`src/rtl/pipe_stage_reg.sv`:
```
// -----------------------------------------------------------------------------
// pipe_stage_reg
//
// Generic pipeline stage register with valid/ready flow control, an optional
// two-entry skid buffer, synchronous flush and a saturating squash counter.
// Placed at every stage boundary (IF/ID/EX/MEM/WB) with its own payload and
// control widths. A flush squashes held entries by clearing their valid and
// control bits; payload fields are left as-is.
//
// Parameters:
//   DATA_W  payload width, passed through unmodified
//   CTRL_W  control width, forced to zero in bubbles
//   SKID_EN 1 = main + skid register, in_ready from a flop
//           0 = main register only, in_ready combinational
//   CNT_W   squash counter width
//
// Ports:
//   clock       rising-edge clock
//   reset       asynchronous, active-high reset
//   in_valid    upstream entry valid
//   in_ready    stage can accept this cycle
//   in_data     upstream payload
//   in_ctrl     upstream control
//   flush       synchronous squash of held entries and same-cycle input
//   out_valid   downstream entry valid
//   out_ready   downstream accepts
//   out_data    payload to next stage
//   out_ctrl    control to next stage, zero whenever out_valid is low
//   occupancy   number of held entries (0..2)
//   squash_cnt  saturating count of valid entries killed by flush
//   squash_clr  synchronous clear of squash_cnt
// -----------------------------------------------------------------------------
module pipe_stage_reg #(
  parameter int DATA_W  = 128,
  parameter int CTRL_W  = 8,
  parameter int SKID_EN = 1,
  parameter int CNT_W   = 8
) (
  input  logic              clock,
  input  logic              reset,
  input  logic              in_valid,
  output logic              in_ready,
  input  logic [DATA_W-1:0] in_data,
  input  logic [CTRL_W-1:0] in_ctrl,
  input  logic              flush,
  output logic              out_valid,
  input  logic              out_ready,
  output logic [DATA_W-1:0] out_data,
  output logic [CTRL_W-1:0] out_ctrl,
  output logic [1:0]        occupancy,
  output logic [CNT_W-1:0]  squash_cnt,
  input  logic              squash_clr
);

  localparam logic             USE_SKID = (SKID_EN != 32'sd0);
  localparam logic [CNT_W-1:0] CNT_MAX  = '1;

  // Saturating add of a small increment (0..2) to the squash counter.
  function automatic logic [CNT_W-1:0] sat_add(input logic [CNT_W-1:0] base,
                                               input logic [1:0]       inc);
    logic [CNT_W:0] sum;
    sum = (CNT_W+1)'(base) + (CNT_W+1)'(inc);
    if (sum > (CNT_W+1)'(CNT_MAX)) begin
      return CNT_MAX;
    end else begin
      return sum[CNT_W-1:0];
    end
  endfunction

  // Storage state
  logic              main_valid_r, skid_valid_r;
  logic [DATA_W-1:0] main_data_r,  skid_data_r;
  logic [CTRL_W-1:0] main_ctrl_r,  skid_ctrl_r;
  logic [CNT_W-1:0]  squash_cnt_r;

  // Next-state values
  logic              main_valid_s, skid_valid_s;
  logic [DATA_W-1:0] main_data_s,  skid_data_s;
  logic [CTRL_W-1:0] main_ctrl_s,  skid_ctrl_s;
  logic [CNT_W-1:0]  squash_cnt_s;

  // Handshake terms
  logic       in_ready_s;
  logic       in_xfer_s;
  logic       out_xfer_s;
  logic       main_load_s;
  logic [1:0] squash_inc_s;

  // With the skid buffer, in_ready depends only on the skid valid flop, which
  // breaks the out_ready -> in_ready timing path between stages.
  assign in_ready_s   = USE_SKID ? ~skid_valid_r : (~main_valid_r | out_ready);
  assign in_xfer_s    = in_valid & in_ready_s & ~flush;
  assign out_xfer_s   = main_valid_r & out_ready;
  assign main_load_s  = ~main_valid_r | out_xfer_s;
  // An entry leaving downstream in the flush cycle completes its handshake,
  // so only entries that stay behind are counted as squashed.
  assign squash_inc_s = {1'b0, main_valid_r & ~out_ready} + {1'b0, skid_valid_r};

  // Next-state logic for the main and skid registers.
  always_comb begin
    main_valid_s = main_valid_r;
    main_data_s  = main_data_r;
    main_ctrl_s  = main_ctrl_r;
    skid_valid_s = skid_valid_r;
    skid_data_s  = skid_data_r;
    skid_ctrl_s  = skid_ctrl_r;
    if (flush) begin
      // Squash: drop valid and control, leave payload untouched.
      main_valid_s = 1'b0;
      main_ctrl_s  = '0;
      skid_valid_s = 1'b0;
      skid_ctrl_s  = '0;
    end else if (USE_SKID) begin
      if (main_load_s) begin
        if (skid_valid_r) begin
          // Older skid entry always goes first; in_ready is low so no input.
          main_valid_s = 1'b1;
          main_data_s  = skid_data_r;
          main_ctrl_s  = skid_ctrl_r;
          skid_valid_s = 1'b0;
          skid_ctrl_s  = '0;
        end else if (in_xfer_s) begin
          main_valid_s = 1'b1;
          main_data_s  = in_data;
          main_ctrl_s  = in_ctrl;
        end else begin
          main_valid_s = 1'b0;
          main_ctrl_s  = '0;
        end
      end else if (in_xfer_s) begin
        // Main is stalled and skid is known empty (in_ready was high).
        skid_valid_s = 1'b1;
        skid_data_s  = in_data;
        skid_ctrl_s  = in_ctrl;
      end else begin
        skid_valid_s = skid_valid_r;
      end
    end else begin
      if (in_xfer_s) begin
        main_valid_s = 1'b1;
        main_data_s  = in_data;
        main_ctrl_s  = in_ctrl;
      end else if (out_xfer_s) begin
        main_valid_s = 1'b0;
        main_ctrl_s  = '0;
      end else begin
        main_valid_s = main_valid_r;
      end
    end
  end

  // Next-state logic for the squash counter; a clear coinciding with a flush
  // restarts the count from this cycle's squashed entries.
  always_comb begin
    squash_cnt_s = squash_cnt_r;
    if (squash_clr) begin
      if (flush) begin
        squash_cnt_s = sat_add('0, squash_inc_s);
      end else begin
        squash_cnt_s = '0;
      end
    end else if (flush) begin
      squash_cnt_s = sat_add(squash_cnt_r, squash_inc_s);
    end else begin
      squash_cnt_s = squash_cnt_r;
    end
  end

  // State registers with asynchronous reset.
  always_ff @(posedge clock or posedge reset) begin
    if (reset) begin
      main_valid_r <= 1'b0;
      main_data_r  <= '0;
      main_ctrl_r  <= '0;
      skid_valid_r <= 1'b0;
      skid_data_r  <= '0;
      skid_ctrl_r  <= '0;
      squash_cnt_r <= '0;
    end else begin
      main_valid_r <= main_valid_s;
      main_data_r  <= main_data_s;
      main_ctrl_r  <= main_ctrl_s;
      skid_valid_r <= skid_valid_s;
      skid_data_r  <= skid_data_s;
      skid_ctrl_r  <= skid_ctrl_s;
      squash_cnt_r <= squash_cnt_s;
    end
  end

  assign in_ready   = in_ready_s;
  assign out_valid  = main_valid_r;
  assign out_data   = main_data_r;
  assign out_ctrl   = main_ctrl_r;
  assign occupancy  = {1'b0, main_valid_r} + {1'b0, skid_valid_r};
  assign squash_cnt = squash_cnt_r;

endmodule

```
`config.mk`:
```
export PLATFORM = asap7
export DESIGN_NAME = pipe_stage_reg
export DESIGN_NICKNAME = d
export VERILOG_FILES = /design/src/rtl/pipe_stage_reg.sv
export SDC_FILE = /design/constraint.sdc
export NUM_CORES = 1
export LEC_CHECK = 0
export CAP_MARGIN = 5
export CORE_ASPECT_RATIO = 0.75
export CORE_MARGIN = 2
export CORE_UTILIZATION = 35
export CORNER = WC
export DETAILED_ROUTE_END_ITERATION = 8
export DONT_BUFFER_PORTS = 1
export PLACE_DENSITY_LB_ADDON = 0.08
export SYNTH_ARGS = -nofsm -noshare
export SYNTH_HDL_FRONTEND = slang
export SYNTH_SLANG_ARGS = --single-unit
```
`constraint.sdc`:
```
# times in ps, capacitances in fF
create_clock -name clock -period 1595 [get_ports clock]
set_input_delay 319 -clock clock [delete_from_list [all_inputs] [get_ports clock]]
set_output_delay 319 -clock clock [all_outputs]
set_load 3 [all_outputs]
```
==> results of run 1 <==
[metal layers]
| layer | GRT usage, % | routed length, um |
|---|---|---|
| M4 | 3.75 | 518 |
| M2 | 14.5 | 1720 |
| M6 | 0 | 0 |
| M5 | 2.84 | 378 |
| M3 | 11.9 | 1900 |
| M7 | 0 | 0 |
[cells in the final DEF (no fill, tap or decap), types with 2 or more instances in the layout]
cell                     netlist  routed
AND3x1_ASAP7_75t_R             3       3
AND4x1_ASAP7_75t_R             2       2
AO32x1_ASAP7_75t_R             8       8
AOI211x1_ASAP7_75t_R           2       2
AOI21x1_ASAP7_75t_R          185     185
AOI22x1_ASAP7_75t_R            8       8
BUFx10_ASAP7_75t_R             0       2
BUFx16f_ASAP7_75t_R            0      16
BUFx2_ASAP7_75t_R             67       4
BUFx5_ASAP7_75t_R              0       8
BUFx6f_ASAP7_75t_R             0       5
BUFx8_ASAP7_75t_R              0       9
DFFASRHQNx1_ASAP7_75t_R      282     282
INVx1_ASAP7_75t_R            160     159
INVx3_ASAP7_75t_R              1       4
INVx6_ASAP7_75t_R              0       2
NAND2x1_ASAP7_75t_R          261     261
NOR2x1_ASAP7_75t_R            75      75
OA211x2_ASAP7_75t_R            4       4
OA21x2_ASAP7_75t_R           203     203
OAI21x1_ASAP7_75t_R            3       3
OAI22x1_ASAP7_75t_R            8       8
OR2x2_ASAP7_75t_R             58      58
OR3x1_ASAP7_75t_R              6       6
OR5x1_ASAP7_75t_R              2       2
TIEHIx1_ASAP7_75t_R            1     282
XOR2x2_ASAP7_75t_R             2       2
[worst max path at each step]
stage / end / slack (ps) / startpoint
finish: out_data[108] / 861 / skid_valid_r
global route: out_data[108] / 820 / skid_valid_r
CTS: out_data[124] / 849 / skid_valid_r
detailed placement: out_data[92] / 798 / out_ready
global placement: out_data[93] / 796 / out_ready
floorplan: out_ctrl[0] / 603 / reset
[worst register-to-register path: stages, from the launching register on]
cell and delay, ps:
DFFASRHQNx1_ASAP7_75t_R 175, INVx6_ASAP7_75t_R 139, BUFx5_ASAP7_75t_R 144, BUFx3_ASAP7_75t_R 125
OA21x2_ASAP7_75t_R 84, OA21x2_ASAP7_75t_R 31
[sequential cells by signal, indices dropped and copies added (netlist names)]
| name | cells |
|---|---|
| skid_ctrl_r | 8 |
| skid_valid_r | 1 |
| out_ctrl | 8 |
| out_data | 128 |
| out_valid | 1 |
| skid_data_r | 128 |
| squash_cnt | 8 |
[layout make-up]
type	instances	area (um2)
clock inverters	3	0.219
inverters	163	7.32
tie cells	282	12.3
well taps	193	5.63
multi-input cells	837	83.7
fillers	2844	355
clock buffers	29	7.26
flip-flops and latches	282	107
repair buffers	16	1.90
[power by group]
| group | internal, mW | switching, mW |
|---|---|---|
| clock | 0.0741 | 0.0586 |
| combinational | 0.0387 | 0.0498 |
| sequential | 0.194 | 0.0276 |
| total | 0.307 | 0.136 |
[cell families after synthesis]
kind of cell    count (synthesis)  synth area share, %
buf+inv                       266                 7.49
flops                         282                 51.9
xor+xnor                        3                0.233
fa+ha+maj                       1               0.0991
simple gates                  410                 17.5
other cells                     1               0.0212
compound gates                423                 22.8
==> results, run 1 <==
- The clock latency reported for the late side of the worst-skew pair is 127 ps.
- In this run the vertical extent of the chip is 25.0 um.
- The total negative setup slack is 0 ps.
- The count of endpoints failing hold in the final timing report is 0.
- Once placement completed, the tool counted placed cells totaling 1773.
- The family with the most delay on the worst path is buffers and inverters.
- The critical path startpoint category is a flop.
- The antenna diode instance count is 0.
- The worst slack at placement is 798 ps.
- The required time reported for the critical path endpoint is 1683 ps.
- The share of the cycle needed by the critical path after routing is 46.0%.
- Measured on the finished design, the core utilization comes to 38.8%.
- The core region is 580 um2.
- Setup violations remaining at the end of the flow were counted as 0.
- The number of max-slew violations in the final report is 10.
- The stage delay of the slowest cell on the critical path is 175 ps.
- The run finished, with violations left.
- The worst path needs 734 ps of the cycle, external delays included.
- For hold timing, the worst endpoint is out_data[10].
- The slack of the worst reg-to-reg path is 861 ps.
- In this run the worst path has a maximum fanout of 86.
- The area growth from synthesis to layout is 9.32%.
- The max-cap violation count is 0.
- The final reports fail on slew limit.
- The via count of the first global-routing pass is 11100.
- The worst path buffer plus inverter count is 3.
- The slowest cell on the critical path is DFFASRHQNx1_ASAP7_75t_R.
- Setup repair after global routing left no endpoint under its margin.
- The clock sink total is 282.
- The number of different library cells used by synthesis comes to 31.
- In this run, the number of DRC markers left after iteration 0 of detailed routing was 233.
- The number of H-tree branching levels is 1.
- The count of synthesis-stage warnings from yosys is 1.
- The library cell occupying the most area in the post-synthesis netlist is DFFASRHQNx1_ASAP7_75t_R.
- The number of register bits inferred by synthesis is 282.
- The HPWL after detailed placement is 3180 um.
- Counting flops with an async set or reset pin after synthesis yields a share of 100%.
- The number of buffers added to fix hold violations after cts is 0.
- The relative slew slack is -0.681%.
- The worst register-to-register path begins at skid_valid_r.
- Based on the critical path, the design can be clocked at up to 1360 MHz.
- For this configuration, the core starts out at a cell density of 35.5%.
- The critical path arrival is 822 ps.
- The worst hold-check path type is reg -> reg.
- The power density over the cells is 1970 nW/um2.
- The number of cells on the worst reg-to-reg path is 5.
- The total power after layout is 0.445 mW.
- Ranked by total cell area, the synthesized netlist is headed by DFFASRHQNx1_ASAP7_75t_R (52%), NAND2x1_ASAP7_75t_R (11%), AOI21x1_ASAP7_75t_R (10%).
- The final net count is 1743.
- Summing the sequential cell areas from Yosys gives 51.9% of the chip area.
- The area of placed instances is 218 um2.
- The cell count after synthesis came out at 1386.
- Before antenna repair, the detailed router went through 4 iterations.
- After clock tree synthesis, the clock-pin slew on the worst setup and hold paths is 22 ps.
- The pin count of the biggest net entering global routing is 87.
- The startpoint identified for the worst hold timing path is out_data[10].
- After detailed routing, the number of vias per cell comes to 6.91.
- STA classifies the critical path endpoint as a flop.
- The count of pins on the block boundary is 290.
- Summed over all layers, the global routing overflow is 0.
- After floorplanning, the core was divided into 77 placement rows.
- The cell depth of the worst min-delay path is 1.
- Buffers placed on the I/O ports in this run total 0.
- The wire length reported by the detailed router is 4520 um.
- The critical path depth is 5.
- The post-layout instance count excluding filler cells is 1805.
- Across all hold checks on the routed design, the worst slack comes to 83.0 ps.
- Global routing used 6.63% of the available tracks.
- The detail route stage leaves a number of antenna-violating nets equal to 0.
- The total vias in the final route is 12500.
- The TritonCTS clock tree is built.
- In this run the post-CTS setup repair buffer count came out at 0.
- The kind of critical path is reg -> reg.
- The first-pass GRT wire length is 6770 um.
- The static power due to leakage is 1900 nW.
- For this run, the leading register cell type out of synthesis is DFFASRHQNx1_ASAP7_75t_R.
- Sorting the synthesized cells by how often they occur yields DFFASRHQNx1_ASAP7_75t_R (282), NAND2x1_ASAP7_75t_R (261), OA21x2_ASAP7_75t_R (203).
- The die width is 32.0 um.
- The global placement routability congestion is 0.544.
- The area share of the largest cell type after synthesis is 51.9%.
- The cell area that synthesis handed to floorplanning was 206 um2.
- The clock passes through at most 3 buffers.
- The cell with the most instances after synthesis is DFFASRHQNx1_ASAP7_75t_R.
- The clock buffer count from CTS is 18.
- At the pin with the least slew margin, the transition time is 322 ps.
- The quantity of gates resized following cts is 0.
- The wire length per cell after detailed routing is 2.50 um.
- The signal on the critical path passes through INVx6 -> BUFx5 -> BUFx3 -> OA21x2 -> OA21x2.
- The clock root buffer is BUFx8_ASAP7_75t_R.
- After layout, the worst setup slack is 861 ps.
- The area of all placed cells without fillers is 225 um2.
- The critical path's most frequent cell is OA21x2_ASAP7_75t_R.
- The worst-case IR drop observed on VDD is 743 uV.
- After detailed routing, the number of remaining DRC violations is 0.
- The reg-to-reg endpoint is out_data[108].
- Clock skew on the completed layout was measured at 12.9 ps.
- The average instance in the mapped netlist occupies 0.149 um2.
- The post-route netlist has 20.0% of its cells at a drive strength greater than 1.
- The die covers 801 um2.
(Power assumes the default switching activity.)
==> run 2, diff against run 1 <==
- clock period: 1595 -> 750 ps (I/O delays scaled with it)
==> run 2 against run 1 <==
  * Clock skew hardly changed
  * Sequential power is 110% higher
  * The run now ends clean
  * Utilization is 0.34 points higher
  * Cell area is 0.87% higher
  * Hold slack worse by 73 ps
  * Worst setup slack worse by 680 ps
  * Combinational power is 110% higher
  * First-iteration DRC count is 21% higher
  * Clock power is 110% higher
  * Flip-flop and latch count stayed put
  * Maximum frequency is 29% higher
  * Largest cell class unchanged
  * Die area stayed put
==> results, run 2 (synthesis gave the netlist of run 1 again) <==
- For this run, design rule violations remaining after detail routing come to 0.
- The floorplan step set the die width to 32.0 um.
- Of the available clock period, the critical path in the final layout requires 75.7%.
- At the pin with the least slew margin, the transition time is 251 ps.
- The switching share of power is 30.6%.
- STA puts the critical path data required time at 833 ps.
- The clock buffer count from CTS is 18.
- On the worst path, the slowest cell contributes a delay of 178 ps.
- The clock arrives with 12.8 ps of skew.
- 0 antenna diodes ended up in the layout.
- Summed over all cells, the static leakage comes to 1960 nW.
- The via count of the first global-routing pass is 11300.
- The switching component of the power is 0.290 mW.
- Timing would allow up to 1760 MHz.
- Detailed placement ended at an HPWL of 3330 um.
- After layout, the minimum clock period comes to 568 ps.
- The die is 25.0 um tall.
- The number of buffers added to fix hold violations after cts is 1.
- For this design, the slowest cell found on the critical path is DFFASRHQNx1_ASAP7_75t_R.
- The worst hold path begins at squash_clr.
- The combinational share of power is 20.0%.
- The critical path startpoint category is a flop.
- The clock sink total is 282.
- In this run the deepest clock path goes through 3 buffers.
- Along the worst path, the maximum fanout reaches 46.
- The root buffer cell chosen for the clock tree is BUFx8_ASAP7_75t_R.
- The kind of critical path is reg -> reg.
- The floorplan has 77 rows.
- The number of I/O port buffers is 0.
- The family with the most delay on the worst path is compound AO/OA/AOI/OAI gates.
- After floorplanning, the core was sized to cover 580 um2.
- Clock latency on the worst-skew pair, taken at its later pin, is 128 ps.
- The critical path runs through a total of 4 cells.
- The start of the worst register-to-register path is skid_valid_r.
- The destination of the worst hold path is squash_cnt[2].
- The worst hold-check path type is in -> reg.
- At the end of routability-driven placement, the weighted congestion stood at 0.534.
- In the layout the commonest cells are DFFASRHQNx1_ASAP7_75t_R (282), TIEHIx1_ASAP7_75t_R (282), NAND2x1_ASAP7_75t_R (261).
- The global router's overall resource usage is 6.77%.
- The cell depth of the worst min-delay path is 1.
- In this run the power density over the cells is 4170 nW/um2.
- In this run the number of H-tree levels came out at 1.
- The worst setup path is captured at a flop.
- The number of DRC markers in iteration 0 is 282.
- For flop-to-flop paths, the worst setup slack is 182 ps.
- The number of cells on the worst reg-to-reg path is 4.
- The filler cell count is 2834.
- Entering global routing, the biggest net connects 64 pins.
- In the final layout, the share of cells above drive strength 1 is 21.0%.
- The TritonCTS clock tree is built.
- The wire length per cell after detailed routing is 2.52 um.
- The clock-pin slew on the worst setup and hold paths is 23 ps.
- The sequential share of power is 49.9%.
- The internal power is 0.655 mW.
- The via density per instance is 6.92.
- Setup repair after global routing left no endpoint under its margin.
- For the worst setup path, the data arrival time is 651 ps.
- The post-route core utilization is 39.1%.
- The antenna violation net count after detailed routing is 0.
- The signal on the critical path passes through AO221x2 -> BUFx5 -> AOI21x1 -> AOI21x1.
- The pre-antenna-repair detailed-routing pass consisted of 4 iterations.
- Setup violations remaining at the end of the flow were counted as 0.
- The floorplan step defined a die boundary enclosing 801 um2.
- The flow ran to the end, and the final reports show no timing, DRC or antenna violations.
- The total negative setup slack is 0 ps.
- By instance count, the cell type seen most on the critical path is AOI21x1_ASAP7_75t_R.
- IR analysis of the VDD net gives a maximum drop of 1460 uV.
- In this run the critical register-to-register path is captured at out_data[10].
- The area overhead of the layout relative to synthesis is 10.3%.
- The initial utilization of the core area, before any placement, comes to 35.5%.
- The relative slew slack is 21.7%.
- The sequential cells in the finished layout cover a total of 107 um2.
- The clock network accounts for 30.1% of the total power.
- The number of buffers and inverters on the critical path is 1.
- The number of gates resized after CTS was 0.
- The number of setup buffers added after CTS is 0.
- The first-pass GRT wire length is 6910 um.
- The detailed router placed 12600 vias in this run.
- The wire length reported by the detailed router is 4600 um.
- The total congestion overflow after global routing is 0.
- The count of endpoints failing hold in the final timing report came to 0.
- The tool flagged a number of max-cap violations equal to 0.
- The number of max-slew violations in the final report is 0.
- In the final design database the tool counted 1764 nets.
- Pin placement for this block handled 290 I/O pins.
- The multi-input gate area in the final layout is 83.7 um2.
## run 2: cell count changes in the layout (fill, tap and decap cells not counted), sizes merged
cell | before | now
BUF | 45 | 66
INV | 166 | 165
## run 2: power by group through the flow
stage	logic, mW	clock network, mW	registers, mW
2_1_floorplan	0.176	0	0.472
3_3_place_gp	0.192	0	0.479
3_5_place_dp	0.192	0	0.479
4_1_cts	0.193	0.292	0.473
5_1_grt	0.203	0.303	0.478
6_report	0.190	0.285	0.472
## run 2: layout make-up
cell class,count,share of cell area (%)
Tie cell,282,5.43
Multi-Input combinational cell,837,36.8
Inverter,163,3.25
Timing Repair Buffer,37,1.65
Clock inverter,2,0.0642
Clock buffer,29,3.25
Tap cell,193,2.48
Sequential cell,282,47.0
## run 2: layer usage
layer | routed length (um) | vias up | track usage, %
M5 | 370 | 0 | 2.83
M7 | 0 | - | 0
M6 | 0 | 0 | 0
M1 | - | 4571 | -
M2 | 1730 | 7226 | 14.5
M3 | 1950 | 586 | 12.1
M4 | 545 | 243 | 4.12
## run 2: worst max-delay path by stage
stage | from | endpoint | slack [ps]
6_report | skid_valid_r | out_data[10] | 182
5_1_grt | skid_valid_r | skid_data_r[88] | 152
4_1_cts | skid_valid_r | skid_data_r[88] | 176
3_5_place_dp | skid_valid_r | skid_data_r[88] | 188
3_3_place_gp | skid_valid_r | skid_data_r[89] | 187
2_1_floorplan | reset | out_ctrl[0] | 160
## run 2: worst reg2reg max path, stage by stage, from the launching register on
cell and delay (ps):
DFFASRHQNx1_ASAP7_75t_R 178, AO221x2_ASAP7_75t_R 133, BUFx5_ASAP7_75t_R 116, AOI21x1_ASAP7_75t_R 72
AOI21x1_ASAP7_75t_R 24
## run 2: stage by stage
stage               instances  setup slack (ps)  hold slack, ps  power [mW]  area [um2]
floorplan                1667               160            80.0       0.649         218
global placement         1792               187            83.6       0.670         220
detailed placement       1792               188            82.4       0.672         220
CTS                      1824               176           0.598       0.959         227
global route             1825               152            1.61       0.984         227
finish                   1825               182            9.71       0.947         227
==> run 3, diff against run 2 <==
- clock period: 750 -> 575 ps (I/O delays scaled with it)
==> run 3 against run 2 <==
  * Clock skew decreased by 0.79 ps
  * Wire length is 9.3% higher
  * Largest cell class unchanged
  * Clock-buffer cell count shrank 1
  * Sequential share of layout area fell by 2.2 points
  * Combinational power is 40% higher
  * Cell count up 8.2%
==> results, run 3 (synthesis gave the netlist of run 1 again) <==
- The run finished with clean final reports.
- The detailed-router iteration count before antenna repair is 3.
- TritonCTS built the clock tree.
- The actual transition at the worst max-transition pin is 225 ps.
- The site row count is 77.
- The via density per instance is 6.86.
- The total overflow left after global routing is 0.
- The start of the worst register-to-register path is out_valid.
- The post-route core utilization is 41.1%.
- The maximum clock frequency is 1900 MHz.
- The clock buffer count from CTS is 18.
- Setup repair after global routing left no endpoint under its margin.
- The HPWL reported at the end of detailed placement is 3390 um.
- The post-route DRC violation count is 0.
- In the post-route analysis, the smallest setup slack over all paths is 48.7 ps.
- The wire length per cell after detailed routing is 2.54 um.
- Summing all multi-input logic gate instances after layout gives 83.7 um2.
- The worst hold-check path type is in -> async.
- The stage delay of the slowest cell on the critical path is 144 ps.
- Pin placement for this block handled 290 I/O pins.
- The filler cells instantiated in the layout total 3028.
- The number of DRC markers in iteration 0 is 243.
- The required time reported for the critical path endpoint is 460 ps.
- Relative to the synthesized area, the layout overhead comes to 15.7%.
- For the worst-skew pair, the clock arrives at the later sink with an insertion delay of 126 ps.
- For this design the ratio of total power to cell area is 5250 nW/um2.
- The number of max-slew violations in the final report was 0.
- The total area inside the core boundary comes to 580 um2.
- Traced cell by cell, the critical path runs through BUFx2 -> XOR2x2.
- In the global route stage, overall resource usage came out at 7.37%.
- The critical path is of the reg -> out type.
- STA classifies the critical path startpoint as a flop.
- The total vias in the final route is 13600.
- The slowest cell on the critical path is DFFASRHQNx1_ASAP7_75t_R.
- The worst slack at placement is 69.6 ps.
- The via count of the first global-routing pass is 12200.
- The starting density of the core is 35.5%.
- The beginning of the critical path is skid_valid_r.
- The die width is 32.0 um.
- The M2 wire length is 2020 um.
- The biggest fanout along the worst timing path is 7.
- After clock tree synthesis, the clock-pin slew on the worst setup and hold paths is 25 ps.
- The final-report setup violation count is 0.
- The count of endpoints failing hold in the final timing report is 0.
- Across the routed clock network, the largest skew measured is 12.0 ps.
- The wire length reported by the detailed router is 5030 um.
- For the worst setup path, the data arrival time is 411 ps.
- The peak ir drop on the vdd network is 1930 uV.
- The worst path uses 91.5% of the clock period.
- The number of I/O port buffers is 0.
- The wire length on M4 is 457 um.
- The pin count of the biggest net entering global routing is 66.
- The capturing element type of the critical path is an output port.
- The register area is 107 um2.
- The number of H-tree branching levels is 1.
- The max-cap violation count is 0.
- In the layout the commonest cells are DFFASRHQNx1_ASAP7_75t_R (282), TIEHIx1_ASAP7_75t_R (282), NAND2x1_ASAP7_75t_R (261).
- The first-pass GRT wire length is 7490 um.
- The share of cells above drive strength 1 is 27.6%.
- In this run the clock root is driven by a BUFx8_ASAP7_75t_R.
- In this run the remaining antenna-violating nets after routing total 0.
- The congestion estimate from routability-driven global placement came to 0.544.
- The routed length on M3 is 2230 um.
- The static power due to leakage is 2100 nW.
- Measured against its own limit, the worst slew margin works out to 29.8%.
- After the last flow step, the layout net total stands at 1913.
- The longest clock path from root to sink contains 3 buffers.
- The die footprint is 801 um2.
- The clock sink total is 282.
- In the final timing run, aggregate negative setup slack is 0 ps.
- The minimum clock period after layout is 526 ps.
- The number of antenna diodes in the final layout is 0.
- The floorplan step set the die height to 25.0 um.
## run 3: cell count changes in the layout (fill, tap and decap cells not counted)
cell                previous run  this run
BUFx2_ASAP7_75t_R             15       162
BUFx6f_ASAP7_75t_R             6        13
BUFx5_ASAP7_75t_R             12         6
BUFx10_ASAP7_75t_R             6         4
INVx5_ASAP7_75t_R              0         2
BUFx3_ASAP7_75t_R              6         7
BUFx8_ASAP7_75t_R              5         6
## run 3: worst max-delay path, delay by kind of cell (launching register included)
kind | cells | cell delay (ps)
buffers and inverters | 1 | 71
DFF | 1 | 144
xor gates and xnor gates | 1 | 67
## run 3: stage by stage
stage / hold WS [ps] / std cells / power [mW] / instance area [um2]
6_report: 10.2 / 1975 / 1.25 / 238
5_1_grt: 1.93 / 1975 / 1.30 / 238
3_3_place_gp: 83.3 / 1802 / 0.875 / 221
2_1_floorplan: 80.0 / 1667 / 0.846 / 218
4_1_cts: 3.14 / 1975 / 1.27 / 238
3_5_place_dp: 82.8 / 1802 / 0.877 / 221
## run 3: timing repair
action,CTS,global route
gates resized for setup,0,0
hold buffers,141,0
hold endpoints to repair,205,0
setup buffers,0,0
## run 3: area by class of cell
type,instances,area share [%]
timing repair buffer,186,6.24
clock buffer,28,3.00
sequential,282,44.9
tie,282,5.18
inverter,163,3.10
clock inverter,4,0.147
tap,193,2.36
multi-input combinational,837,35.1
## run 3: worst paths after layout
check                                   end  slack (ps)  depth (start not counted)
min in group clock            squash_cnt[5]          13                          2
min                        skid_data_r[113]          10                          2
min reg2reg                    out_data[15]          83                          1
max                            occupancy[0]          49                          2
max reg2reg                   squash_cnt[6]          73                          7
max in group asynchronous      out_data[41]         370                          3
## run 3: per-layer routing
layer  share of wire [%]  global-route usage [%]  vias up
M1                     -                       -     4870
M2                    40                    17.2     7819
M3                    44                    13.8      642
M4                   9.1                    2.99      225
M5                   6.2                    2.22        0
M6                     0                       0        0
M7                     0                       0        -
## run 3: where the power goes
| group | total [mW] | switching [mW] | internal (mW) |
|---|---|---|---|
| clock network | 0.371 | 0.166 | 0.205 |
| registers | 0.615 | 0.0768 | 0.537 |
| logic | 0.266 | 0.146 | 0.118 |
| total | 1.25 | 0.389 | 0.860 |
